==> src/rtl/spi_slave_mp.sv <==
`timescale 1ns/1ps
// Multi-mode SPI slave: SCLK/MOSI/CS_N oversampled in clk_i, any CPOL/CPHA, parametrised word width
// and bit order, with frame start/end/error strobes and a saturating per-frame word count.
module spi_slave_mp #(
  parameter int unsigned WORD_WIDTH  = 8,
  parameter bit          CPOL        = 1'b0,
  parameter bit          CPHA        = 1'b0,
  parameter bit          LSB_FIRST   = 1'b0,
  parameter int unsigned SYNC_STAGES = 2,
  parameter int unsigned CNT_WIDTH   = 16
) (
  input  logic                  clk_i,
  input  logic                  rst_n_i,
  input  logic                  spi_sclk_i,
  input  logic                  spi_mosi_i,
  input  logic                  spi_cs_n_i,
  output logic                  spi_miso_o,
  output logic                  spi_miso_oe_o,
  input  logic [WORD_WIDTH-1:0] tx_data_i,
  output logic                  tx_load_o,
  output logic                  rx_vld_o,
  output logic [WORD_WIDTH-1:0] rx_data_o,
  output logic                  frame_start_o,
  output logic                  frame_end_o,
  output logic                  frame_err_o,
  output logic [CNT_WIDTH-1:0]  frame_words_o
);
  localparam int unsigned   BW       = $clog2(WORD_WIDTH);
  localparam logic [BW-1:0] LAST_BIT = BW'(WORD_WIDTH - 1);

  // S_WAIT: after reset, a frame already in progress is ignored until CS_N is seen high
  typedef enum logic [1:0] {S_WAIT, S_IDLE, S_ACTIVE} state_t;
  state_t state, state_nxt;

  logic [SYNC_STAGES-1:0] sclk_sync, mosi_sync, cs_sync, flush_sync;
  logic                   sclk_d;
  logic                   sclk_s, mosi_s, cs_s, flushed;
  logic                   lead_edge, trail_edge;
  logic                   start_c, end_c, active_c, sample_c, shift_c, word_done_c;
  logic [BW-1:0]          bit_cnt;
  logic [WORD_WIDTH-1:0]  rx_sr, rx_next;
  logic [WORD_WIDTH-1:0]  tx_sr, tx_nxt;
  logic                   skip, skip_nxt, tx_bit_nxt;

  assign sclk_s  = sclk_sync[SYNC_STAGES-1];
  assign mosi_s  = mosi_sync[SYNC_STAGES-1];
  assign cs_s    = cs_sync[SYNC_STAGES-1];
  assign flushed = flush_sync[SYNC_STAGES-1];

  assign lead_edge  = (sclk_s != sclk_d) && (sclk_s != CPOL);
  assign trail_edge = (sclk_s != sclk_d) && (sclk_s == CPOL);

  assign active_c    = (state == S_ACTIVE) && !cs_s;
  assign sample_c    = active_c && (CPHA ? trail_edge : lead_edge);
  assign shift_c     = active_c && (CPHA ? lead_edge : trail_edge);
  assign word_done_c = sample_c && (bit_cnt == LAST_BIT);

  assign rx_next = LSB_FIRST ? {mosi_s, rx_sr[WORD_WIDTH-1:1]} : {rx_sr[WORD_WIDTH-2:0], mosi_s};

  // Frame sequencing on the synchronised chip select
  always_comb begin
    state_nxt = state;
    start_c   = 1'b0;
    end_c     = 1'b0;
    case (state)
      S_WAIT:   if (flushed && cs_s) state_nxt = S_IDLE;
      S_IDLE:   if (!cs_s) begin
                  state_nxt = S_ACTIVE;
                  start_c   = 1'b1;
                end
      S_ACTIVE: if (cs_s) begin
                  state_nxt = S_IDLE;
                  end_c     = 1'b1;
                end
      default:  state_nxt = S_WAIT;
    endcase
  end

  // A (re)load presents bit 0 directly, so the next shift edge is swallowed where it would skip it
  always_comb begin
    tx_nxt   = tx_sr;
    skip_nxt = skip;
    if (start_c) begin
      tx_nxt   = tx_data_i;
      skip_nxt = CPHA;
    end else if (word_done_c) begin
      tx_nxt   = tx_data_i;
      skip_nxt = 1'b1;
    end else if (shift_c) begin
      if (skip) skip_nxt = 1'b0;
      else      tx_nxt   = LSB_FIRST ? {1'b0, tx_sr[WORD_WIDTH-1:1]} : {tx_sr[WORD_WIDTH-2:0], 1'b0};
    end
    tx_bit_nxt = LSB_FIRST ? tx_nxt[0] : tx_nxt[WORD_WIDTH-1];
  end

  always_ff @(posedge clk_i or negedge rst_n_i) begin
    if (!rst_n_i) begin
      sclk_sync     <= {SYNC_STAGES{CPOL}};
      mosi_sync     <= '0;
      cs_sync       <= '1;
      flush_sync    <= '0;
      sclk_d        <= CPOL;
      state         <= S_WAIT;
      bit_cnt       <= '0;
      rx_sr         <= '0;
      tx_sr         <= '0;
      skip          <= 1'b0;
      spi_miso_o    <= 1'b0;
      spi_miso_oe_o <= 1'b0;
      tx_load_o     <= 1'b0;
      rx_vld_o      <= 1'b0;
      rx_data_o     <= '0;
      frame_start_o <= 1'b0;
      frame_end_o   <= 1'b0;
      frame_err_o   <= 1'b0;
      frame_words_o <= '0;
    end else begin
      sclk_sync     <= {sclk_sync[SYNC_STAGES-2:0], spi_sclk_i};
      mosi_sync     <= {mosi_sync[SYNC_STAGES-2:0], spi_mosi_i};
      cs_sync       <= {cs_sync[SYNC_STAGES-2:0], spi_cs_n_i};
      flush_sync    <= {flush_sync[SYNC_STAGES-2:0], 1'b1};
      sclk_d        <= sclk_s;
      state         <= state_nxt;
      tx_sr         <= tx_nxt;
      skip          <= skip_nxt;
      spi_miso_oe_o <= (state_nxt == S_ACTIVE);
      spi_miso_o    <= (state_nxt == S_ACTIVE) && tx_bit_nxt;
      tx_load_o     <= start_c || word_done_c;
      rx_vld_o      <= word_done_c;
      frame_start_o <= start_c;
      frame_end_o   <= end_c;
      frame_err_o   <= end_c && (bit_cnt != '0);
      if (start_c || end_c) begin
        bit_cnt <= '0;
      end else if (sample_c) begin
        rx_sr   <= rx_next;
        bit_cnt <= word_done_c ? '0 : bit_cnt + BW'(1);
      end
      if (start_c) begin
        frame_words_o <= '0;
      end else if (word_done_c) begin
        rx_data_o <= rx_next;
        if (frame_words_o != '1) frame_words_o <= frame_words_o + CNT_WIDTH'(1);
      end
    end
  end

endmodule
==> config.mk <==
export PLATFORM = asap7
export DESIGN_NAME = spi_slave_mp
export DESIGN_NICKNAME = d
export VERILOG_FILES = /design/src/rtl/spi_slave_mp.sv
export SDC_FILE = /design/constraint.sdc
export NUM_CORES = 1
export LEC_CHECK = 0
export BUFFER_PORTS_ARGS = -buffer_cell BUFx2_ASAP7_75t_R
export CAP_MARGIN = 20
export CORE_ASPECT_RATIO = 1.2
export CORE_UTILIZATION = 50
export CORNER = WC
export DETAILED_ROUTE_END_ITERATION = 10
export MAX_ROUTING_LAYER = M5
export PLACE_DENSITY = 0.72
export SETUP_SLACK_MARGIN = 40.0
export SYNTH_ARGS = -nofsm -noshare
export SYNTH_HDL_FRONTEND = slang
export SYNTH_SLANG_ARGS = --single-unit
export TNS_END_PERCENT = 30
==> constraint.sdc <==
# times in ps, capacitances in fF
create_clock -name clk_i -period 560 [get_ports clk_i]
set_clock_uncertainty 15 [all_clocks]
set_input_delay 112 -clock clk_i [delete_from_list [all_inputs] [get_ports clk_i]]
set_output_delay 112 -clock clk_i [all_outputs]
set_load 5 [all_outputs]
### Word level (Yosys, flattened, before mapping)

Cells that the tools add are included.

* register bits after elaboration: 61
* logic and storage cells: 75
* output and inout port bits: 31

* add/sub/neg operators: 2
* bitwise gates (word level): 3
* reduce and logical (&&, ||, !) cells: 22
* mux-type cells: 21
* eq/ne operators: 7

Operators by type and width (number)
* two-way mux 16 bit: 3
* two-way mux 8 bit: 4
* adder 16 x 1 -> 16 bit, second input constant: 1
* inequality test 16 bit, second input constant: 1
* logical AND 1 bit: 9
* two-way mux 3 bit: 3
* AND reduction 2 bit: 4
* two-way mux 1 bit: 7
* two-way mux 2 bit: 3
* one-hot mux 2 bit (3 select lines): 1
* nonzero test 2 bit: 3
* nonzero test 3 bit: 2
* == test 2 bit, second input constant: 2
* adder 3 x 1 -> 3 bit, second input constant: 1
* == test 3 bit, second input constant: 1
* inequality test 3 bit, second input constant: 1
* inverter 1 bit: 3
* == test 2 x 1 -> 1 bit, second input constant: 1
* zero test 2 bit: 1
* logical OR 1 bit: 2
* zero test 1 bit: 1
* inequality test 1 bit: 1

### Logic depth before layout (Yosys ltp)

Gate-level depths: netlist of the first run.

* word-level depth: 7
* mapped depth: 8
* gate-level depth less buffers: 6

### Least setup slack after synthesis of the first run

No wires, ideal clock.

* path type: reg2reg
* start: reg frame_words_o[1]
* end: reg frame_words_o[1]
* required time: 505.5 ps
* setup time: 39.5 ps
* buffers on the path: 2
* slack: 62.3 ps
* stages on the path, launching flop included: 8
* period minus slack after synthesis: 497.7 ps
* arrival: 443.2 ps
* cell sequence: DFFASRHQNx1 > OR5x1 > BUFx3 > OR3x1 > BUFx6f > OR3x1 > OA211x2 > OAI21x1

* longest elaborated chain between the ends: 4

Ends and longest elaborated chain
* from (decl): RTL line 26 `output logic [CNT_WIDTH-1:0] frame_words_o`
* from (signal assigned): RTL line 143 `if (frame_words_o != '1) frame_words_o <= frame_words_o + CNT_WIDTH'(1);`
* adder 16 x 1 -> 16 bit: RTL line 143
* two-way mux 16 bit: RTL line 143
* two-way mux 16 bit: RTL line 141 `end else if (word_done_c) begin`
* two-way mux 16 bit: RTL line 139 `if (start_c) begin`

Parallel ways exist; a longest one is shown, timed or not. The select of a mux whose other input is x is not followed.
A chain may end at the register's enable or synchronous reset.

### Final worst setup path of the first run

* start: reg frame_words_o[11]
* end: reg frame_words_o[1]

* longest elaborated chain between the ends: 3

Ends and longest elaborated chain (RTL line)
* inequality test 16 bit: 143
* nonzero test 2 bit (no line)
* AND reduction 2 bit (no line)

No other way between the ends.

==> impl_metrics.prom, run 1 <==
# TYPE chip_impl_metric gauge
chip_impl_info{name="run_status",value="completed"} 1
chip_impl_metric{name="drt_pass1_iterations",unit=""} 4
chip_impl_metric{name="post-route-util",unit="%"} 63.31
chip_impl_metric{name="drc",unit=""} 0
chip_impl_metric{name="maxClockFrequency",unit="MHz"} 2008
chip_impl_metric{name="worst_slew_pin_slew",unit="ps"} 210.1
chip_impl_metric{name="nNetsFinal",unit=""} 405
chip_impl_info{name="critPathCaptureType",value="flip-flop"} 1
chip_impl_metric{name="start_util",unit="%"} 52.00
chip_impl_info{name="worstSetupPathType",value="flip-flop to flip-flop"} 1
chip_impl_metric{name="layout_min_cycle_time",unit="ps"} 498.1
chip_impl_info{name="cts_root_buffer",value="BUFx2_ASAP7_75t_R"} 1
chip_impl_metric{name="finalHoldWorstSlack",unit="ps"} 26.23
chip_impl_info{name="timing.rr.end",value="frame_words_o[1]$_DFFE_PN0P_"} 1
chip_impl_metric{name="clock_tree.buffer_depth",unit=""} 2
chip_impl_metric{name="detailedRoute.firstIterationViolations",unit=""} 54
chip_impl_info{name="class_of_the_worst_hold_path",value="input port to flip-flop"} 1
chip_impl_info{name="hold_crit_endpoint",value="cs_sync[0]$_DFF_PN1_"} 1
chip_impl_metric{name="cellPowerDensity",unit="mW/mm2"} 3845
chip_impl_info{name="synth.area.top_cells",value="DFFASRHQNx1_ASAP7_75t_R 54%, INVx1_ASAP7_75t_R 5.7%, OA21x2_ASAP7_75t_R 4.4%, OR4x1_ASAP7_75t_R 3.2%, OAI21x1_ASAP7_75t_R 3.1%"} 1
chip_impl_info{name="timing.critical_path.from_type",value="flip-flop"} 1
chip_impl_metric{name="inserted_clock_buffers",unit=""} 9
chip_impl_metric{name="final_min_period_over_clock_period",unit="%"} 88.95
chip_impl_metric{name="diodes",unit=""} 0
chip_impl_metric{name="chipHeight",unit="um"} 12.04
chip_impl_metric{name="clk_sinks",unit=""} 60
chip_impl_metric{name="total_power",unit="W"} 0.0001968
chip_impl_metric{name="synthArstFlopShare",unit="%"} 100.0
chip_impl_metric{name="clk_latency",unit="ps"} 91
chip_impl_metric{name="detailed_place_hpwl",unit="um"} 557
chip_impl_metric{name="synth.ff_latch_count",unit=""} 60
chip_impl_metric{name="placement.setup.worst_slack",unit="ps"} 72.61
chip_impl_metric{name="area.growth.synth_to_final",unit="%"} 21.75
chip_impl_metric{name="io_pins",unit=""} 44
chip_impl_metric{name="timing.critical_path.required",unit="ps"} 603
chip_impl_metric{name="grt_pass1_wl",unit="mm"} 1.272
chip_impl_metric{name="vias_after_detailed_routing",unit=""} 2914
chip_impl_metric{name="grt_start_max_net_pins",unit=""} 47
chip_impl_metric{name="max_cap_viol_count",unit=""} 0
chip_impl_metric{name="post_synth_instance_area",unit="um2"} 42.03
chip_impl_metric{name="timing_max_transition_violations_final",unit=""} 0
chip_impl_metric{name="setup_slack_of_the_critical_path_after_layout",unit="ps"} 61.89
chip_impl_metric{name="cts_clk_pin_slew_worst_paths",unit="ps"} 45
chip_impl_info{name="grt_setup_unrepaired",value="no"} 1
chip_impl_metric{name="post_synth_num_cell_types",unit=""} 29
chip_impl_metric{name="clock_tree.htree_level_count",unit=""} 3
chip_impl_metric{name="netlist.area_leader.share",unit="%"} 54.11
chip_impl_metric{name="post_synth_inst_count",unit=""} 281
chip_impl_metric{name="regToRegSetupSlack",unit="ps"} 62
chip_impl_metric{name="critical_path_peak_fanout",unit=""} 6
chip_impl_metric{name="grt_pass1_vias",unit=""} 2702
chip_impl_metric{name="whs_path_depth",unit=""} 2
chip_impl_metric{name="max-vdd-ir-drop",unit="mV"} 1.156
chip_impl_metric{name="postCtsSetupRepairBufs",unit=""} 0
chip_impl_metric{name="postRouteAntennaNets",unit=""} 0
chip_impl_metric{name="wire_length_per_cell",unit="um"} 1.634
chip_impl_metric{name="final_wirelength",unit="um"} 763
chip_impl_metric{name="core-area",unit="um2"} 80.83
chip_impl_metric{name="layout-drive-gt1-share",unit="%"} 27.09
chip_impl_metric{name="setup_tns",unit="ps"} 0
chip_impl_metric{name="report.final.setup_viol",unit=""} 0
chip_impl_metric{name="critPathArrivalTime",unit="ps"} 541
chip_impl_metric{name="number_of_vias_per_cell",unit=""} 6.240
chip_impl_metric{name="numPortBuffers",unit=""} 43
chip_impl_info{name="netlist_top_cells_count",value="60 x DFFASRHQNx1_ASAP7_75t_R, 55 x INVx1_ASAP7_75t_R, 18 x OA21x2_ASAP7_75t_R"} 1
chip_impl_metric{name="worst_r2r_path_depth",unit=""} 5
chip_impl_info{name="crit-reg2reg-launch",value="frame_words_o[11]$_DFFE_PN0P_"} 1
chip_impl_metric{name="yosysWarningCount",unit=""} 1
chip_impl_metric{name="dieWidth",unit="um"} 10.37
chip_impl_metric{name="rows",unit=""} 36
chip_impl_metric{name="gp_congestion",unit=""} 0.5451
chip_impl_metric{name="slew-limit-headroom",unit="%"} 34.33
chip_impl_info{name="top_count_cell_post_synth",value="DFFASRHQNx1_ASAP7_75t_R"} 1
chip_impl_metric{name="power_leakage",unit="nW"} 506.0
chip_impl_metric{name="grt.total_usage",unit="%"} 10.23
chip_impl_info{name="cts_tree",value="built"} 1
chip_impl_info{name="hold_start",value="spi_cs_n_i"} 1
chip_impl_metric{name="design.die.area",unit="um2"} 124.9
chip_impl_info{name="synth_flop_cell",value="DFFASRHQNx1_ASAP7_75t_R"} 1
chip_impl_metric{name="report.final.hold_viol_count",unit=""} 0
chip_impl_info{name="synth_top_cell_by_area",value="DFFASRHQNx1_ASAP7_75t_R"} 1
chip_impl_metric{name="gr-total-overflow",unit=""} 0
chip_impl_metric{name="ys_seq_area_share",unit="%"} 54.11
chip_impl_metric{name="synthesized_area_divided_by_synthesized_cell_count",unit="um2"} 0.1496
[critical path, cell delays in order, from the launching register on]
cell and delay [ps]:
DFFASRHQNx1_ASAP7_75t_R 129, OR4x1_ASAP7_75t_R 86, OR4x1_ASAP7_75t_R 80, OR3x1_ASAP7_75t_R 67, OA211x2_ASAP7_75t_R 68, OAI21x1_ASAP7_75t_R 19
[state kept, by name, summed over array words and instances (netlist names), 2 cells and up]
register,cells
frame_words_o,16
rx_data_o,8
tx_sr,8
rx_sr,7
bit_cnt,3
cs_sync,2
flush_sync,2
mosi_sync,2
sclk_sync,2
[cell usage in the layout (no fill, tap or decap), drive strengths merged, types with 2 or more instances in the layout]
| cell | count |
|---|---|
| INV | 57 |
| NOR2 | 11 |
| AND2 | 6 |
| AOI211 | 2 |
| AOI21 | 7 |
| AND4 | 6 |
| OR3 | 14 |
| OR2 | 5 |
| TIEHI | 61 |
| DFFASRHQN | 60 |
| NAND2 | 14 |
| OR4 | 13 |
| NOR3 | 2 |
| OR5 | 5 |
| BUF | 67 |
| OA33 | 2 |
| AO22 | 3 |
| AO21 | 3 |
| OAI21 | 11 |
| OA211 | 5 |
| OA21 | 18 |
| AND3 | 14 |
| AO221 | 6 |
[area by class of cell]
class | count | area (um2)
multi-input cells | 150 | 15.67
repair buffers | 53 | 3.878
inverters | 57 | 2.522
well taps | 72 | 2.100
flip-flops and latches | 60 | 22.74
fillers | 448 | 29.66
clock buffers | 14 | 1.589
tie cells | 61 | 2.668
[worst max-delay path by stage]
stage                             startpoint                            to  slack (ps)
6_report       frame_words_o[11]$_DFFE_PN0P_  frame_words_o[1]$_DFFE_PN0P_          62
4_1_cts              spi_miso_oe_o$_DFF_PN0_      rx_data_o[0]$_DFFE_PN0P_          66
3_5_place_dp    frame_words_o[1]$_DFFE_PN0P_  frame_words_o[1]$_DFFE_PN0P_          73
3_3_place_gp   frame_words_o[10]$_DFFE_PN0P_  frame_words_o[1]$_DFFE_PN0P_          76
2_1_floorplan   frame_words_o[1]$_DFFE_PN0P_  frame_words_o[1]$_DFFE_PN0P_          62
5_1_grt              spi_miso_oe_o$_DFF_PN0_      rx_data_o[0]$_DFFE_PN0P_          41
[through the flow]
| stage | cell area (um2) | instances |
|---|---|---|
| 6_report | 51.18 | 467 |
| 5_1_grt | 51.18 | 467 |
| 4_1_cts | 51.10 | 466 |
| 3_5_place_dp | 49.37 | 450 |
| 3_3_place_gp | 49.37 | 450 |
| 2_1_floorplan | 44.66 | 341 |
[layer usage]
layer	part of all wire (%)	track usage (%)	up-vias	wire length [um]
M1	-	-	1106	-
M2	37	17.10	1599	285
M3	52	16.20	180	399
M4	7.7	2.659	29	59
M5	2.5	2.365	0	19
M6	0	-	0	0
M7	0	-	-	0
[cells by family (layout without fill, tap and decap cells)]
kind of cell / count (synthesis) / in the layout / share of synthesized area, %
other cells: 1 / 61 / 0.1041
flops: 60 / 60 / 54.11
xor+xnor: 1 / 1 / 0.3815
simple gates: 90 / 90 / 20.08
buf+inv: 70 / 124 / 8.498
compound gates: 59 / 59 / 16.82
[timing repair]
action | in CTS | in global routing
hold endpoints to repair | 2 | 1
hold buffers | 2 | 1
endpoints found under the setup margin | 0 | 0
gates resized for setup | 0 | 0
[power breakdown]
part	internal (W)	total (W)	leakage, nW	switching [W]
Sequential	0.0000833	0.0000933	124	0.00000996
Clock	0.0000382	0.0000708	26.9	0.0000325
Combinational	0.0000143	0.0000327	355	0.0000180
No activity file was read; power rests on OpenSTA's default activity.
==> run 2: changes to the inputs <==
RECOVER_POWER = 25   (was default)
==> impl_metrics.prom, run 2 (synthesized netlist as in run 1, its figures left out) <==
# TYPE chip_impl_metric gauge
chip_impl_info{name="run_status",value="completed"} 1
chip_impl_metric{name="max-vdd-ir-drop",unit="mV"} 1.157
chip_impl_metric{name="postRouteAntennaNets",unit=""} 0
chip_impl_metric{name="detailed_place_hpwl",unit="um"} 557
chip_impl_metric{name="dieWidth",unit="um"} 10.37
chip_impl_metric{name="timing.critical_path.required",unit="ps"} 603
chip_impl_info{name="timing.critical_path.slowest_stage_cell",value="DFFASRHQNx1_ASAP7_75t_R"} 1
chip_impl_metric{name="setup_slack_of_the_critical_path_after_layout",unit="ps"} 61.82
chip_impl_info{name="worstPathCellList",value="OR4x1 > OR4x1 > OR3x1 > OA211x2 > OAI21x1"} 1
chip_impl_metric{name="clock_tree.htree_level_count",unit=""} 3
chip_impl_info{name="critPathCaptureType",value="flip-flop"} 1
chip_impl_metric{name="wire_length_per_cell",unit="um"} 1.634
chip_impl_metric{name="worst_slew_pin_slew",unit="ps"} 305.9
chip_impl_info{name="cts_root_buffer",value="BUFx2_ASAP7_75t_R"} 1
chip_impl_info{name="class_of_the_worst_hold_path",value="input port to flip-flop"} 1
chip_impl_info{name="final_common_cell",value="BUFx2_ASAP7_75t_R"} 1
chip_impl_metric{name="inserted_clock_buffers",unit=""} 9
chip_impl_metric{name="clock_tree.buffer_depth",unit=""} 2
chip_impl_metric{name="numPortBuffers",unit=""} 43
chip_impl_metric{name="cp_slowest_stage_delay",unit="ps"} 129
chip_impl_metric{name="m3_length",unit="um"} 397
chip_impl_metric{name="design.die.area",unit="um2"} 124.9
chip_impl_metric{name="report.final.setup_viol",unit=""} 0
chip_impl_metric{name="m4_routed_wl",unit="um"} 59
chip_impl_metric{name="critPathArrivalTime",unit="ps"} 541
chip_impl_metric{name="area.growth.synth_to_final",unit="%"} 21.71
chip_impl_metric{name="post-route-util",unit="%"} 63.29
chip_impl_metric{name="maxClockFrequency",unit="MHz"} 2007
chip_impl_metric{name="diodes",unit=""} 0
chip_impl_metric{name="layout_min_cycle_time",unit="ps"} 498.2
chip_impl_info{name="largest_register",value="frame_words_o"} 1
chip_impl_metric{name="slew-limit-headroom",unit="%"} 4.417
chip_impl_metric{name="largest_reg_flops",unit=""} 16
chip_impl_metric{name="clk_sinks",unit=""} 60
chip_impl_metric{name="number_of_vias_per_cell",unit=""} 6.233
chip_impl_metric{name="core-area",unit="um2"} 80.83
chip_impl_metric{name="multi_input_area",unit="um2"} 15.67
chip_impl_metric{name="rows",unit=""} 36
chip_impl_metric{name="setup_tns",unit="ps"} 0
chip_impl_metric{name="final_min_period_over_clock_period",unit="%"} 88.96
chip_impl_metric{name="postCtsSetupRepairBufs",unit=""} 0
chip_impl_metric{name="placement.setup.worst_slack",unit="ps"} 72.61
chip_impl_metric{name="detailedRoute.firstIterationViolations",unit=""} 54
chip_impl_metric{name="critical_path.n_buffers_inverters",unit=""} 0
chip_impl_metric{name="critical_path_peak_fanout",unit=""} 6
chip_impl_metric{name="cts_clk_pin_slew_worst_paths",unit="ps"} 45
chip_impl_metric{name="grt_start_max_net_pins",unit=""} 47
chip_impl_metric{name="gr-total-overflow",unit=""} 0
chip_impl_info{name="final_cell_mix",value="62 x BUFx2_ASAP7_75t_R, 61 x TIEHIx1_ASAP7_75t_R, 60 x DFFASRHQNx1_ASAP7_75t_R, 55 x INVx1_ASAP7_75t_R, 18 x OA21x2_ASAP7_75t_R"} 1
chip_impl_metric{name="power_leakage",unit="nW"} 505.5
chip_impl_metric{name="fillers",unit=""} 449
chip_impl_metric{name="grt_pass1_wl",unit="mm"} 1.272
chip_impl_info{name="grt_setup_unrepaired",value="no"} 1
chip_impl_metric{name="grt_pass1_vias",unit=""} 2702
chip_impl_metric{name="gp_congestion",unit=""} 0.5451
chip_impl_info{name="path_common_cell",value="OR4x1_ASAP7_75t_R"} 1
chip_impl_metric{name="wl_m2",unit="um"} 286
chip_impl_metric{name="drt_pass1_iterations",unit=""} 4
chip_impl_metric{name="count_of_hold_buffers_inserted_by_post_cts_repair",unit=""} 2
chip_impl_metric{name="timing_max_transition_violations_final",unit=""} 0
chip_impl_metric{name="max_cap_viol_count",unit=""} 0
chip_impl_metric{name="report.final.hold_viol_count",unit=""} 0
chip_impl_info{name="timing.critical_path.from_type",value="flip-flop"} 1
chip_impl_metric{name="clk_latency",unit="ps"} 91
chip_impl_info{name="largestRegisters",value="frame_words_o: 16 flops, rx_data_o: 8 flops, tx_sr: 8 flops"} 1
chip_impl_metric{name="chipHeight",unit="um"} 12.04
chip_impl_metric{name="layout-drive-gt1-share",unit="%"} 27.09
chip_impl_info{name="cts_tree",value="built"} 1
chip_impl_metric{name="vias_after_detailed_routing",unit=""} 2911
chip_impl_metric{name="resized_cells_post_cts",unit=""} 0
chip_impl_metric{name="nNetsFinal",unit=""} 405
chip_impl_metric{name="final_wirelength",unit="um"} 763
chip_impl_metric{name="drc",unit=""} 0
chip_impl_metric{name="grt.total_usage",unit="%"} 10.23
chip_impl_metric{name="regArea",unit="um2"} 22.74
chip_impl_metric{name="finalHoldWorstSlack",unit="ps"} 26.37
chip_impl_metric{name="io_pins",unit=""} 44
chip_impl_info{name="path_delay_family",value="simple AND/OR/NAND/NOR gates"} 1
chip_impl_info{name="worstSetupPathType",value="flip-flop to flip-flop"} 1
chip_impl_metric{name="cellPowerDensity",unit="mW/mm2"} 3846
chip_impl_metric{name="start_util",unit="%"} 52.00
==> run 2: power by group <==
part	internal (W)	leakage [nW]	switching [W]
combinational	0.0000143	354	0.0000180
clock	0.0000382	26.9	0.0000325
sequential	0.0000833	124	0.00000996
total	0.000136	506	0.0000604
==> run 2: final timing paths <==
path	start	to	slack (ps)	cells after the start
setup / recovery	frame_words_o[11]$_DFFE_PN0P_	frame_words_o[1]$_DFFE_PN0P_	62	5
hold / removal	spi_cs_n_i	cs_sync[0]$_DFF_PN1_	26	2
min in group asynchronous	rst_n_i	frame_end_o$_DFF_PN0_	61	1
setup reg to reg	frame_words_o[11]$_DFFE_PN0P_	frame_words_o[1]$_DFFE_PN0P_	62	5
hold reg to reg	sclk_sync[0]$_DFF_PN0_	sclk_sync[1]$_DFF_PN0_	46	1
max in group asynchronous	rst_n_i	mosi_sync[0]$_DFF_PN0_	286	2
==> run 2: stage by stage <==
stage                     std cells  area (um2)  total power (W)
after floorplan                 341       44.66        0.0001200
after global placement          450       49.37        0.0001270
after detailed placement        450       49.37        0.0001277
after CTS                       466       51.10        0.0001974
after global routing            467       51.16        0.0002042
final                           467       51.16        0.0001968
==> run 2: per-layer routing <==
| metal | vias to the layer above | track usage [%] | share of wire, % |
|---|---|---|---|
| M2 | 1597 | 17.10 | 37 |
| M5 | 0 | 2.365 | 2.5 |
| M4 | 30 | 2.659 | 7.7 |
| M3 | 178 | 16.20 | 52 |
| M6 | 0 | - | 0 |
| M1 | 1106 | - | - |
| M7 | - | - | 0 |
==> run 2: worst reg2reg max path: cells and delay by family, from the launching register on <==
kind / cells / stage delay, ps
AND/OR/NAND/NOR: 3 / 234
AO/OA/AOI/OAI: 2 / 87
flip-flops: 1 / 129
==> run 2: final cells by class <==
cell class | count | area share, %
inverter | 57 | 4.930
tie | 61 | 5.215
multi-input combinational | 150 | 30.64
tap | 72 | 4.104
timing repair buffer | 53 | 7.552
sequential | 60 | 44.46
clock buffer | 14 | 3.106
==> run 3: changes to the inputs <==
CORE_UTILIZATION = 55   (was 50)
CTS_BUF_LIST = BUFx4_ASAP7_75t_R BUFx8_ASAP7_75t_R   (was default)
PLACE_DENSITY = 0.78   (was 0.72)
==> impl_metrics.prom, run 3 (synthesized netlist as in run 1, its figures left out) <==
# TYPE chip_impl_metric gauge
chip_impl_metric{name="report.final.setup_viol",unit=""} 0
chip_impl_metric{name="detailed_place_hpwl",unit="um"} 553.9
chip_impl_metric{name="layout_min_cycle_time",unit="ps"} 494.8
chip_impl_info{name="run_status",value="completed"} 1
chip_impl_metric{name="report.final.hold_viol_count",unit=""} 0
chip_impl_metric{name="worst_slew_pin_slew",unit="ps"} 258.1
chip_impl_metric{name="drc",unit=""} 0
chip_impl_metric{name="clk_sinks",unit=""} 60
chip_impl_metric{name="placedInstanceArea",unit="um2"} 49.43
chip_impl_metric{name="m3_length",unit="um"} 380
chip_impl_metric{name="power_leakage",unit="nW"} 504.9
chip_impl_metric{name="numPortBuffers",unit=""} 43
chip_impl_metric{name="area.growth.synth_to_final",unit="%"} 21.47
chip_impl_metric{name="postCtsSetupRepairBufs",unit=""} 0
chip_impl_metric{name="maxClockFrequency",unit="MHz"} 2021
chip_impl_metric{name="combinationalPowerShare",unit="%"} 16.6
chip_impl_info{name="largest_register",value="frame_words_o"} 1
chip_impl_metric{name="grt.total_usage",unit="%"} 10.95
chip_impl_metric{name="cellInternalPower",unit="W"} 0.0001342
chip_impl_metric{name="dieWidth",unit="um"} 9.980
chip_impl_metric{name="cts_clk_pin_slew_worst_paths",unit="ps"} 30
chip_impl_metric{name="inserted_clock_buffers",unit=""} 9
chip_impl_metric{name="nNetsFinal",unit=""} 403
chip_impl_metric{name="detailedRoute.firstIterationViolations",unit=""} 60
chip_impl_info{name="cts_tree",value="built"} 1
chip_impl_metric{name="drt_pass1_iterations",unit=""} 4
chip_impl_info{name="worstSetupPathType",value="flip-flop to flip-flop"} 1
chip_impl_metric{name="number_of_vias_per_cell",unit=""} 6.316
chip_impl_metric{name="max-vdd-ir-drop",unit="mV"} 1.228
chip_impl_metric{name="timing.critical_path.required",unit="ps"} 605
chip_impl_metric{name="chipHeight",unit="um"} 11.58
chip_impl_metric{name="netSwitchingFraction",unit="%"} 31.99
chip_impl_metric{name="final_min_period_over_clock_period",unit="%"} 88.36
chip_impl_metric{name="grt_start_max_net_pins",unit=""} 38
chip_impl_metric{name="critPathArrivalTime",unit="ps"} 540
chip_impl_metric{name="postRouteAntennaNets",unit=""} 0
chip_impl_metric{name="grt_pass1_vias",unit=""} 2791
chip_impl_info{name="final_cell_mix",value="61 x TIEHIx1_ASAP7_75t_R, 60 x DFFASRHQNx1_ASAP7_75t_R, 55 x INVx1_ASAP7_75t_R, 50 x BUFx2_ASAP7_75t_R, 18 x OA21x2_ASAP7_75t_R"} 1
chip_impl_metric{name="final_wirelength",unit="um"} 752
chip_impl_info{name="cts_root_buffer",value="BUFx4_ASAP7_75t_R"} 1
chip_impl_metric{name="grt_pass1_wl",unit="mm"} 1.246
chip_impl_metric{name="slew-limit-headroom",unit="%"} 19.36
chip_impl_metric{name="rows",unit=""} 35
chip_impl_metric{name="largest_reg_flops",unit=""} 16
chip_impl_metric{name="m4_routed_wl",unit="um"} 65
chip_impl_metric{name="p_clk_share",unit="%"} 36.2
chip_impl_metric{name="finalInstanceArea",unit="um2"} 51.06
chip_impl_info{name="final_common_cell",value="TIEHIx1_ASAP7_75t_R"} 1
chip_impl_metric{name="gr-total-overflow",unit=""} 0
chip_impl_metric{name="clock_tree.htree_level_count",unit=""} 3
chip_impl_metric{name="cellPowerDensity",unit="mW/mm2"} 3880
chip_impl_info{name="worstPathCellList",value="INVx2 > AND4x1 > NAND2x1 > INVx1 > OA21x2"} 1
chip_impl_metric{name="timing_max_transition_violations_final",unit=""} 0
chip_impl_metric{name="setup_tns",unit="ps"} 0
chip_impl_metric{name="cp_slowest_stage_delay",unit="ps"} 126
chip_impl_info{name="grt_setup_unrepaired",value="no"} 1
chip_impl_metric{name="clk_latency",unit="ps"} 88
chip_impl_metric{name="clock_tree.buffer_depth",unit=""} 2
chip_impl_metric{name="layout-drive-gt1-share",unit="%"} 27.09
chip_impl_info{name="largestRegisters",value="frame_words_o: 16 flops, rx_data_o: 8 flops, tx_sr: 8 flops"} 1
chip_impl_metric{name="fillers",unit=""} 405
chip_impl_metric{name="power.sequential.fraction",unit="%"} 47.2
chip_impl_metric{name="critical_path_peak_fanout",unit=""} 16
chip_impl_metric{name="regToRegSetupSlack",unit="ps"} 65
chip_impl_info{name="class_of_the_worst_hold_path",value="input port to flip-flop"} 1
chip_impl_metric{name="max_cap_viol_count",unit=""} 0
chip_impl_metric{name="vias_after_detailed_routing",unit=""} 2937
chip_impl_metric{name="power.net_switching",unit="W"} 0.00006338
chip_impl_metric{name="design.die.area",unit="um2"} 115.5
chip_impl_metric{name="wl_m2",unit="um"} 277
chip_impl_metric{name="start_util",unit="%"} 56.03
chip_impl_metric{name="resized_cells_post_cts",unit=""} 0
chip_impl_metric{name="io_pins",unit=""} 44
chip_impl_metric{name="core-area",unit="um2"} 75.01
chip_impl_info{name="timing.critical_path.from_type",value="flip-flop"} 1
chip_impl_metric{name="diodes",unit=""} 0
chip_impl_metric{name="count_of_hold_buffers_inserted_by_post_cts_repair",unit=""} 0
chip_impl_metric{name="gp_congestion",unit=""} 0.5703
chip_impl_metric{name="wire_length_per_cell",unit="um"} 1.617
chip_impl_info{name="critPathCaptureType",value="flip-flop"} 1
chip_impl_info{name="timing.critical_path.slowest_stage_cell",value="DFFASRHQNx1_ASAP7_75t_R"} 1
==> run 3: metrics by stage <==
stage               instances  hold WS (ps)  power (W)  worst slack [ps]  utilization (%)
global route              465       0.08674  0.0002051             48.80            68.07
global placement          449         52.30  0.0001273             76.89            65.89
finish                    465         7.084  0.0001981             65.20            68.07
CTS                       465         5.342  0.0001989             68.10            68.09
floorplan                 341         52.23  0.0001200             62.26                -
detailed placement        449         53.99  0.0001279             71.55            65.89
==> run 3: layout make-up <==
type	instances	area, um2	share of cell area (%)
tie cells	61	2.668	5.226
inverters	57	2.522	4.940
multi-input cells	150	15.67	30.70
repair buffers	51	3.762	7.367
flip-flops and latches	60	22.74	44.55
well taps	70	2.041	3.998
clock buffers	12	1.371	2.684
clock inverters	4	0.2770	0.5425
==> run 3: power groups by stage <==
stage               Sequential, W  Clock [W]  Combinational [W]
global route            0.0000943  0.0000761          0.0000347
global placement        0.0000950          0          0.0000323
CTS                     0.0000935  0.0000725          0.0000328
finish                  0.0000936  0.0000718          0.0000328
detailed placement      0.0000952          0          0.0000327
floorplan               0.0000937          0          0.0000263
==> run 3: critical path, delay by kind of cell, from the launching register on <==
| kind | cells | cell delay (ps) |
|---|---|---|
| buffers and inverters | 2 | 140 |
| DFF | 1 | 126 |
| and+or+nand+nor | 2 | 114 |
| AOI/OAI and AO/OA | 1 | 66 |
==> run 3: routing by layer <==
metal / global-route usage [%] / vias up / part of all wire, %
M1: - / 1104 / -
M2: 18.35 / 1616 / 37
M3: 16.96 / 183 / 51
M4: 2.550 / 34 / 8.6
M5: 3.318 / 0 / 3.9
M6: - / 0 / 0
M7: - / - / 0
==> run 3: final timing paths <==
check                                         from                  endpoint  depth (start not counted)
setup / recovery           spi_miso_oe_o$_DFF_PN0_  rx_data_o[3]$_DFFE_PN0P_                          5
hold / removal                          spi_sclk_i    sclk_sync[0]$_DFF_PN0_                          1
setup reg to reg           spi_miso_oe_o$_DFF_PN0_  rx_data_o[3]$_DFFE_PN0P_                          5
hold reg to reg             sclk_sync[0]$_DFF_PN0_    sclk_sync[1]$_DFF_PN0_                          1
max in group asynchronous                  rst_n_i     frame_err_o$_DFF_PN0_                          2
min in group asynchronous                  rst_n_i       tx_load_o$_DFF_PN0_                          1
